--- src/rtl/hack_pkg.sv ---
// Shared definitions for the Hack datapath selector blocks.
// Provides the default word width, the select encodings and the word type.
// No ports; import with `import hack_pkg::*;`.
package hack_pkg;

  localparam int WORD_W = 16;

  localparam logic [1:0] SEL_A = 2'b00;
  localparam logic [1:0] SEL_B = 2'b01;
  localparam logic [1:0] SEL_C = 2'b10;
  localparam logic [1:0] SEL_D = 2'b11;

  typedef logic [WORD_W-1:0] word_t;

endpackage : hack_pkg

--- src/rtl/mux2_way16.sv ---
// 2:1 WIDTH-bit word selector, purely combinational (zero latency).
// Ports: a_i/b_i data words, sel_i picks b_i when 1, out_o selected word.
// No clock, no reset, no flow control.
module mux2_way16 #(
  parameter int WIDTH = 16
) (
  input  logic [WIDTH-1:0] a_i,
  input  logic [WIDTH-1:0] b_i,
  input  logic             sel_i,
  output logic [WIDTH-1:0] out_o
);

  assign out_o = sel_i ? b_i : a_i;

endmodule : mux2_way16

--- src/rtl/mux4_way16.sv ---
// 4:1 WIDTH-bit word selector with a combinational result and a registered copy.
// Ports: clk/reset (async active-high, registers only), a..d data, sel select,
//        out (0-cycle), out_q/sel_q (1-cycle copies, no enable, no handshake).
// Optional MUX4WAY16_PARITY_EN adds out_parity (comb) and out_parity_q (registered).
module mux4_way16
  import hack_pkg::*;
#(
  parameter int               WIDTH     = WORD_W,
  parameter logic [WIDTH-1:0] RESET_VAL = '0
) (
  input  logic             clk,
  input  logic             reset,
  input  logic [WIDTH-1:0] a,
  input  logic [WIDTH-1:0] b,
  input  logic [WIDTH-1:0] c,
  input  logic [WIDTH-1:0] d,
  input  logic [1:0]       sel,
  output logic [WIDTH-1:0] out,
  output logic [WIDTH-1:0] out_q,
  output logic [1:0]       sel_q
`ifdef MUX4WAY16_PARITY_EN
  ,
  output logic             out_parity,
  output logic             out_parity_q
`endif
);

  logic [WIDTH-1:0] ab_w;
  logic [WIDTH-1:0] cd_w;

  // First level: choose within each pair by sel[0].
  mux2_way16 #(.WIDTH(WIDTH)) u_mux_ab (
    .a_i   (a),
    .b_i   (b),
    .sel_i (sel[0]),
    .out_o (ab_w)
  );

  mux2_way16 #(.WIDTH(WIDTH)) u_mux_cd (
    .a_i   (c),
    .b_i   (d),
    .sel_i (sel[0]),
    .out_o (cd_w)
  );

  // Second level: choose between the pairs by sel[1].
  mux2_way16 #(.WIDTH(WIDTH)) u_mux_out (
    .a_i   (ab_w),
    .b_i   (cd_w),
    .sel_i (sel[1]),
    .out_o (out)
  );

  logic [WIDTH-1:0] out_d;
  logic [1:0]       sel_d;

  assign out_d = out;
  assign sel_d = sel;

  always_ff @(posedge clk or posedge reset) begin
    if (reset) begin
      out_q <= RESET_VAL;
      sel_q <= SEL_A;
    end else begin
      out_q <= out_d;
      sel_q <= sel_d;
    end
  end

`ifdef MUX4WAY16_PARITY_EN
  logic parity_d;

  // Even parity: 1 when out carries an odd number of ones.
  assign out_parity = ^out;
  assign parity_d   = out_parity;

  always_ff @(posedge clk or posedge reset) begin
    if (reset) begin
      out_parity_q <= 1'b0;
    end else begin
      out_parity_q <= parity_d;
    end
  end
`endif

endmodule : mux4_way16

--- config.mk ---
export PLATFORM = asap7
export DESIGN_NAME = mux4_way16
export DESIGN_NICKNAME = d
export VERILOG_FILES = /design/src/rtl/hack_pkg.sv /design/src/rtl/mux2_way16.sv /design/src/rtl/mux4_way16.sv
export SDC_FILE = /design/constraint.sdc
export NUM_CORES = 1
export LEC_CHECK = 0
export BUFFER_PORTS_ARGS = -buffer_cell BUFx3_ASAP7_75t_R
export CELL_PAD_IN_SITES_DETAIL_PLACEMENT = 1
export CELL_PAD_IN_SITES_GLOBAL_PLACEMENT = 1
export CORE_MARGIN = 1.2
export CORE_UTILIZATION = 31
export CORNER = BC
export DETAILED_ROUTE_END_ITERATION = 8
export PLACE_DENSITY = 0.89
export SETUP_SLACK_MARGIN = 15.0
export SYNTH_ARGS = -nofsm -noshare
export SYNTH_HDL_FRONTEND = slang
export SYNTH_SLANG_ARGS = --single-unit
--- constraint.sdc ---
# times in ps, capacitances in fF
create_clock -name clk -period 120 [get_ports clk]
set_input_delay 6 -clock clk [delete_from_list [all_inputs] [get_ports clk]]
set_output_delay 6 -clock clk [all_outputs]
set_load 5 [all_outputs]
==> results of run 1 <==
## cells in the mapped netlist, drive strengths merged
master	count
BUF	9
OA211	32
NOR2	16
NAND2	32
INV	52
TIEHI	1
DFFASRHQN	18
## path summary, 6_finish.rpt
path	startpoint	endpoint	cells past startpoint
hold / removal	sel[0]	sel_q[0]$_DFF_PP0_	3
max in group asynchronous	reset	out_q[8]$_DFF_PP0_	3
setup / recovery	out_q[15]$_DFF_PP0_	out_q[15]	2
min in group asynchronous	reset	out_q[15]$_DFF_PP0_	3
## registers in the layout, indices dropped and copies added (netlist names)
signal / count
sel_q: 2
out_q: 16
## cell families (layout without fill, tap and decap cells)
logic type      count (synthesis)  after routing  synth area share
flops                          18             18            0.3500
compound gates                 32             32            0.1915
buf+inv                        61            205            0.1930
simple gates                   48             48            0.2633
other cells                     1             18          0.002244
## per-stage QoR
stage	utilization	setup TNS [ps]	hold WS, ps
final	0.5812	0	3.221
after global routing	0.5812	0	2.721
after CTS	0.5675	0	4.045
after detailed placement	0.5020	-43.90	30.65
after global placement	0.5020	-24.33	30.33
after floorplan	-	0	-3.972
## power by group
part	switching, W	internal (W)	leakage, nW
sequential	0.00000612	0.000209	2.15
combinational	0.000200	0.000218	18.0
clock	0.0000707	0.0000343	0.130
total	0.000277	0.000461	20.2
## worst max-delay path: cells and delay by family (launching register included)
kind                   cells  cell delay (ps)
flip-flops                 1               43
buffers and inverters      2               25
## per-layer routing
layer / vias to the layer above / part of all wire
M1: 786 / -
M2: 1045 / 0.31
M4: 64 / 0.065
M3: 132 / 0.50
M7: - / 0
M5: 0 / 0.12
M6: 0 / 0
## cell type report
cell class,count,area share
repair buffers,150,0.4045
well taps,56,0.04714
inverters,52,0.06650
tie cells,18,0.02273
clock buffers,3,0.006313
flip-flops and latches,18,0.1970
multi-input cells,80,0.2559
## repair_timing
item,in CTS,in global routing
hold endpoints to repair,36,0
gates cloned,4,2
gates resized for setup,15,15
pin swaps,2,9
endpoints found under the setup margin,33,34
hold buffers,35,0
setup buffers,0,2
==> impl_metrics.json, run 1 <==
{
  "status": "finished clean",
  "multi_input_area_um2": 8.865,
  "clock_path_buffers": 2,
  "p_leak_nw": 20.25,
  "dp_cells": 331,
  "route.m4.wl_um": 46,
  "setup-violations-final": 0,
  "worst_slew_pin_slew_ps": 113.4,
  "synth_area_um2": 19.49,
  "rsz0062_at_grt": "yes",
  "seq_area_um2": 6.823,
  "worstSetupEndpointType": "output pin",
  "initial_core_util": 0.3270,
  "power_density_nw_per_um2": 21280,
  "final_common_cell": "BUFx3",
  "routedWlPerCell_um": 1.883,
  "routed_wl_um": 710,
  "wl_m3_um": 358,
  "use_m4": 0.01935,
  "diodes": 0,
  "ys_seq_elements": 18,
  "fillers": 498,
  "avgSynthCellArea_um2": 0.1218,
  "num_vias": 2027,
  "use_m2": 0.1309,
  "grt_overflow": 0,
  "numCtsBuffers": 3,
  "vias_per_cell": 5.377,
  "die_area_um2": 106.7,
  "worstSetupPathType": "flop to output pin",
  "yosysTopAreaCellShare": 0.3500,
  "cts_sinks": 18,
  "crit_chain": "INVx1, BUFx3",
  "h-tree-depth": 1,
  "final_nets": 391,
  "clk_pin_slew_worst_paths_ps": 24,
  "mostFrequentLayoutCells": "96 x BUFx3, 51 x INVx1, 38 x BUFx2, 32 x NAND2x1, 32 x OA211x2",
  "ys_seq_area_frac": 0.3500,
  "grt_start_max_net_pins": 19,
  "root_buffer": "BUFx2",
  "dr.first_iter.drc_count": 30,
  "dp_hpwl_um": 495.5,
  "netlist.top_cell.by_area": "DFFASRHQNx1",
  "critPathMaxStageDelay_ps": 43,
  "grt_use_total": 0.07654,
  "cp_data_required_time_ps": 114,
  "worstPathMaxFanout": 1,
  "cts_tree": "done",
  "core_area_um2": 59.60,
  "gr-usage-m3": 0.1623,
  "dpl-instance-area_um2": 29.92,
  "m2_length_um": 221,
  "finalPower_w": 0.0007373,
  "yosysUniqueCellTypes": 9,
  "place_congestion": 0.5421,
  "yosys_warnings": 1,
  "period_minus_slack_ps": 106.9,
  "drv_slew": 0,
  "layout_setup_ws_ps": 13.15,
  "vdd_drop_max_mv": 5.160,
  "synthTopCellsByArea": "DFFASRHQNx1 35%, OA211x2 19%, NAND2x1 14%",
  "num_rows": 28,
  "worst_path_max_delay_cell": "DFFASRHQNx1",
  "grt_pass1_vias": 2142,
  "drive_gt1_frac": 0.6293,
  "cap_violations": 0,
  "area_growth_pct": 77.72,
  "hold_class": "input port to flop",
  "top_level_ports": 102,
  "post-route-period-util": 0.8904,
  "port_buffers": 101,
  "synthCells": 160,
  "layout.cells.non_filler": 377,
  "finalHoldViolCount": 0,
  "die_y_um": 10.33,
  "final_cell_area_um2": 34.64,
  "grt.busiest_layer": "M3",
  "arrival_ps": 101,
  "slew-limit-headroom": 0.6456,
  "fmaxAchievable_mhz": 9359,
  "pre_cts_slack_ps": -3.746,
  "drc": 0,
  "grt_pass1_wl_mm": 1.042,
  "die_x_um": 10.33,
  "antenna_left": 0,
  "critPathLaunchType": "flop",
  "drt_pass1_iterations": 3
}
(Power assumes the default switching activity.)
==> inputs of run 2 (changes only) <==
--- a/config.mk
+++ b/config.mk
@@ -6,13 +6,12 @@
 export NUM_CORES = 1
 export LEC_CHECK = 0
 export BUFFER_PORTS_ARGS = -buffer_cell BUFx3_ASAP7_75t_R
-export CELL_PAD_IN_SITES_DETAIL_PLACEMENT = 1
-export CELL_PAD_IN_SITES_GLOBAL_PLACEMENT = 1
+export CORE_ASPECT_RATIO = 1.5
 export CORE_MARGIN = 1.2
-export CORE_UTILIZATION = 31
+export CORE_UTILIZATION = 40
 export CORNER = BC
 export DETAILED_ROUTE_END_ITERATION = 8
-export PLACE_DENSITY = 0.89
+export PLACE_DENSITY = 0.84
 export SETUP_SLACK_MARGIN = 15.0
 export SYNTH_ARGS = -nofsm -noshare
 export SYNTH_HDL_FRONTEND = slang
==> run 2 against run 1 <==
Net effect:
- count of clock-buffer cells in the layout did not move
- cell area fell by 1.8%
- wire length fell by 20%
- critical path depth did not move
- power fell by 2.7%
- clock power fell by 9%
- largest power group unchanged
- via count fell by 7.1%
- first-iteration DRC count rose by 33%
- highest routed layer unchanged
- flip-flop and latch count did not move
- utilization rose by 14 points
- final cell count fell by 2.1%
==> impl_metrics.json, run 2 (synthesis results as in run 1) <==
{
  "h-tree-depth": 1,
  "initial_core_util": 0.4147,
  "dr.first_iter.drc_count": 40,
  "finalPower_w": 0.0007176,
  "die_x_um": 8.099,
  "min_path_cells": 4,
  "grt_pass1_wl_um": 889,
  "grt_pass1_vias": 1948,
  "largest_reg_flops": 16,
  "area_growth_pct": 74.50,
  "slew-limit-headroom": 0.6836,
  "fin_tns_setup_ps": 0,
  "place_congestion": 0.4875,
  "hold_slack_ps": 1.425,
  "power_density_nw_per_um2": 21100,
  "clk_pin_slew_worst_paths_ps": 20,
  "numCtsBuffers": 3,
  "seq_area_um2": 6.823,
  "routedWlPerCell_um": 1.534,
  "diodes": 0,
  "min_to": "out_q[5]$_DFF_PP0_",
  "finalHoldViolCount": 0,
  "final_common_cell": "BUFx3",
  "dp_hpwl_um": 444.1,
  "vdd_drop_max_mv": 10.38,
  "top_register": "out_q",
  "die_y_um": 10.95,
  "core_area_um2": 47.01,
  "antenna_left": 0,
  "grt_start_max_net_pins": 19,
  "arrival_ps": 98,
  "cp_data_required_time_ps": 114,
  "critPathLaunchType": "flop",
  "hold_class": "input port to flop",
  "cts_tree": "done",
  "drt_pass1_iterations": 3,
  "biggestRegsByFlops": "out_q: 16 flops, sel_q: 2 flops",
  "routed_wl_um": 566,
  "fillers": 225,
  "vias_per_cell": 5.106,
  "period_minus_slack_ps": 104.3,
  "final_nets": 377,
  "drc": 0,
  "num_vias": 1884,
  "min-delay-start": "b[5]",
  "worstPathMaxFanout": 1,
  "multi_input_area_um2": 8.865,
  "worstSetupEndpointType": "output pin",
  "drv_slew": 0,
  "final_cell_area_um2": 34.02,
  "num_rows": 31,
  "post-route-period-util": 0.8688,
  "root_buffer": "BUFx2",
  "mostFrequentLayoutCells": "90 x BUFx3, 51 x INVx1, 32 x NAND2x1, 32 x OA211x2, 27 x BUFx2",
  "setup-violations-final": 0,
  "status": "finished clean",
  "cap_violations": 0,
  "top_level_ports": 102,
  "grt_use_total": 0.07768,
  "grt_overflow": 0,
  "clock_path_buffers": 2,
  "layout_setup_ws_ps": 15.74,
  "drive_gt1_frac": 0.6124,
  "pre_cts_slack_ps": 0.9744,
  "port_buffers": 101,
  "worst_slew_pin_slew_ps": 101.2,
  "p_leak_nw": 19.95,
  "die_area_um2": 88.68,
  "cts_sinks": 18,
  "rsz0062_at_grt": "yes",
  "worstSetupPathType": "flop to output pin",
  "dpl-instance-area_um2": 30.01,
  "fmaxAchievable_mhz": 9592
}
## run 2: changes by cell type in the layout (fill, tap and decap cells not counted), sizes merged
| cell | before | now |
|---|---|---|
| BUF | 153 | 139 |
## run 2: area by class of cell
class                           count  area share
Tie cell                           18     0.02315
Tap cell                           62     0.05315
Inverter                           52     0.06772
Timing Repair Buffer              136      0.3883
Sequential cell                    18      0.2006
Clock buffer                        3    0.006429
Multi-Input combinational cell     80      0.2606
## run 2: worst max-delay path by stage
stage | cells after the start | from | end | slack [ps]
global placement | 5 | sel[0] | out[4] | 0.5
global route | 2 | out_q[1]$_DFF_PP0_ | out_q[1] | 11
floorplan | 5 | sel[1] | out_q[0]$_DFF_PP0_ | 23
detailed placement | 5 | sel[0] | out[4] | 1
CTS | 5 | sel[0] | out[4] | 14
finish | 2 | out_q[1]$_DFF_PP0_ | out_q[1] | 16
## run 2: power breakdown
part / leakage [nW] / internal (W) / switching, W / total [W]
Clock: 0.130 / 0.0000342 / 0.0000612 / 0.0000954
Sequential: 2.15 / 0.000209 / 0.00000601 / 0.000215
Combinational: 17.7 / 0.000213 / 0.000194 / 0.000407
## run 2: repair_timing
item	4_1_cts	5_1_grt
setup buffers	0	1
hold endpoints to repair	30	0
hold buffers	22	0
resized for setup	23	18
cloned	6	1
pin swaps	9	17
endpoints found under the setup margin	17	34
## run 2: metal layers
metal  GRT usage  vias to the layer above  routed length (um)
M7             0                        -                   0
M6             0                        0                   0
M5       0.07854                        0                  95
M4       0.02737                       69                  56
M3        0.1463                      132                 263
M2        0.1328                      925                 151
M1             -                      758                   -
## run 2: worst max-delay path, stage by stage, from the launching register on
cell,delay [ps]
DFFASRHQNx1,42
INVx1,8
BUFx3,17
## run 2: through the flow
stage | cells | util
floorplan | 177 | -
finish | 369 | 0.7236
global route | 369 | 0.7236
CTS | 367 | 0.7091
global placement | 336 | 0.6383
detailed placement | 336 | 0.6383
==> inputs of run 3 (changes only) <==
--- a/config.mk
+++ b/config.mk
@@ -6,12 +6,14 @@
 export NUM_CORES = 1
 export LEC_CHECK = 0
 export BUFFER_PORTS_ARGS = -buffer_cell BUFx3_ASAP7_75t_R
+export CELL_PAD_IN_SITES_DETAIL_PLACEMENT = 1
+export CELL_PAD_IN_SITES_GLOBAL_PLACEMENT = 2
 export CORE_ASPECT_RATIO = 1.5
 export CORE_MARGIN = 1.2
-export CORE_UTILIZATION = 40
+export CORE_UTILIZATION = 24
 export CORNER = BC
 export DETAILED_ROUTE_END_ITERATION = 8
-export PLACE_DENSITY = 0.84
+export PLACE_DENSITY = 0.89
 export SETUP_SLACK_MARGIN = 15.0
 export SYNTH_ARGS = -nofsm -noshare
 export SYNTH_HDL_FRONTEND = slang
==> run 3 against run 2 <==
Net effect:
- utilization fell by 26 points
- largest power group unchanged
- hold slack better by 2.5 ps
- global-route usage is 1.6 points lower
- final cell count grew 9.5%
- wire length grew 21%
- count of clock-buffer cells in the layout grew 1
- critical path type unchanged
- die area increased by 48%
- maximum frequency down 7.1%
- sequential power is essentially flat
- power rose by 15%
- critical endpoint is now out_q[12]
- first-iteration DRC count is 57% lower
- via count increased by 4.3%
==> impl_metrics.json, run 3 (synthesis results as in run 1) <==
{
  "layout_setup_ws_ps": 7.770,
  "dr.first_iter.drc_count": 17,
  "routedWlPerCell_um": 1.700,
  "drc": 0,
  "core_area_um2": 78.73,
  "pre_cts_slack_ps": -8.090,
  "cts_tree": "done",
  "die_x_um": 9.758,
  "port_buffers": 101,
  "fillers": 568,
  "num_rows": 40,
  "setup-violations-final": 0,
  "cap_violations": 0,
  "routed_wl_um": 687,
  "grt_overflow": 0,
  "critPathMaxStageDelay_ps": 42,
  "route.m4.wl_um": 44,
  "vdd_drop_max_mv": 5.420,
  "top_register": "out_q",
  "rsz0062_at_grt": "yes",
  "root_buffer": "BUFx4",
  "fin_util": 0.4674,
  "worst_path_max_delay_cell": "DFFASRHQNx1",
  "die_y_um": 13.44,
  "place_congestion": 0.5215,
  "power_density_nw_per_um2": 22520,
  "final_common_cell": "BUFx3",
  "clk_pin_slew_worst_paths_ps": 16,
  "biggestRegsByFlops": "out_q: 16 flops, sel_q: 2 flops",
  "diodes": 0,
  "worstSetupPathType": "flop to output pin",
  "numCtsBuffers": 3,
  "status": "finished clean",
  "fmaxAchievable_mhz": 8910,
  "post-route-period-util": 0.9353,
  "mostFrequentLayoutCells": "87 x BUFx3, 51 x INVx1, 37 x BUFx2, 32 x OA211x2, 25 x NAND2x1",
  "hold_class": "input port to async pin",
  "largest_reg_flops": 16,
  "area_growth_pct": 88.79,
  "top_level_ports": 102,
  "drt_pass1_iterations": 3,
  "num_vias": 1965,
  "dr.max_layer_used": "M5",
  "vias_per_cell": 4.864,
  "die_area_um2": 131.1,
  "worstPathMaxFanout": 1,
  "wl_m3_um": 322,
  "worst_slew_pin_slew_ps": 113.6,
  "initial_core_util": 0.2476,
  "grt_pass1_vias": 2085,
  "grt_use_total": 0.06144,
  "h-tree-depth": 1,
  "final_cell_area_um2": 36.80,
  "slew-limit-headroom": 0.6448,
  "cp_data_required_time_ps": 114,
  "arrival_ps": 106,
  "grt_pass1_wl_um": 987,
  "critPathLaunchType": "flop",
  "grt_start_max_net_pins": 19,
  "crit_chain": "INVx1, BUFx3",
  "crit_family": "flip-flops",
  "worstSetupEndpointType": "output pin",
  "dp_hpwl_um": 525.1,
  "final_nets": 393,
  "cts_sinks": 18,
  "m2_length_um": 202,
  "period_minus_slack_ps": 112.2,
  "clock_path_buffers": 2,
  "drv_slew": 0,
  "dpl-instance-area_um2": 30.79,
  "crit_buf_inv": 2,
  "p_leak_nw": 21.89,
  "antenna_left": 0,
  "finalHoldViolCount": 0,
  "drive_gt1_frac": 0.6543
}
## run 3: changes by cell type in the layout (fill, tap and decap cells not counted)
| cell | change |
|---|---|
| BUFx12f | +1 |
| BUFx2 | +10 |
| BUFx4 | +5 |
| BUFx8 | +1 |
| BUFx6f | +3 |
| BUFx3 | -3 |
| NAND2x2 | +7 |
| NAND2x1 | -7 |
## run 3: repair_timing
item                       CTS  global route
resized for setup           29            29
cloned                       3             2
hold buffers                37             0
hold endpoints to repair    36             0
setup endpoints to repair   34            34
pin swaps                   21            22
setup buffers                0             1
## run 3: final timing paths
| kind | from | to | slack (ps) | cells past startpoint |
|---|---|---|---|---|
| worst max-delay path | out_q[12]$_DFF_PP0_ | out_q[12] | 8 | 2 |
| worst min-delay path | reset | out_q[5]$_DFF_PP0_ | 4 | 3 |
| max in group asynchronous | reset | out_q[12]$_DFF_PP0_ | 98 | 3 |
| min in group clk | d[0] | out_q[0]$_DFF_PP0_ | 5 | 5 |
## run 3: metal layers
metal | track usage | vias up
M3 | 0.1160 | 133
M4 | 0.01669 | 83
M6 | 0 | 0
M1 | - | 791
M5 | 0.07440 | 0
M2 | 0.1001 | 958
M7 | 0 | -
## run 3: power breakdown
part,internal (W),switching (W)
clock,0.0000974,0.0000770
sequential,0.000209,0.00000623
combinational,0.000234,0.000205
## run 3: final cells by class
type / instances / area [um^2] / share of cell area
timing repair buffer: 152 / 14.80 / 0.4021
multi-input combinational: 80 / 9.273 / 0.2520
sequential: 18 / 6.823 / 0.1854
tap: 80 / 2.333 / 0.06339
inverter: 52 / 2.304 / 0.06260
tie: 18 / 0.7873 / 0.02139
clock buffer: 4 / 0.4811 / 0.01307
## run 3: worst min-delay path, stage by stage
cell,delay [ps]
BUFx2,10
BUFx3,11
INVx1,45
## run 3: stage by stage
step / total power (W) / instances / hold slack [ps] / TNS [ps]
finish: 0.0008286 / 404 / 3.966 / 0
global route: 0.0008543 / 404 / 5.584 / 0
CTS: 0.0008087 / 401 / 4.515 / 0
detailed placement: 0.0005745 / 357 / 30.37 / -104.9
global placement: 0.0005718 / 357 / 30.39 / -68.11
floorplan: 0.0004313 / 177 / -3.972 / 0
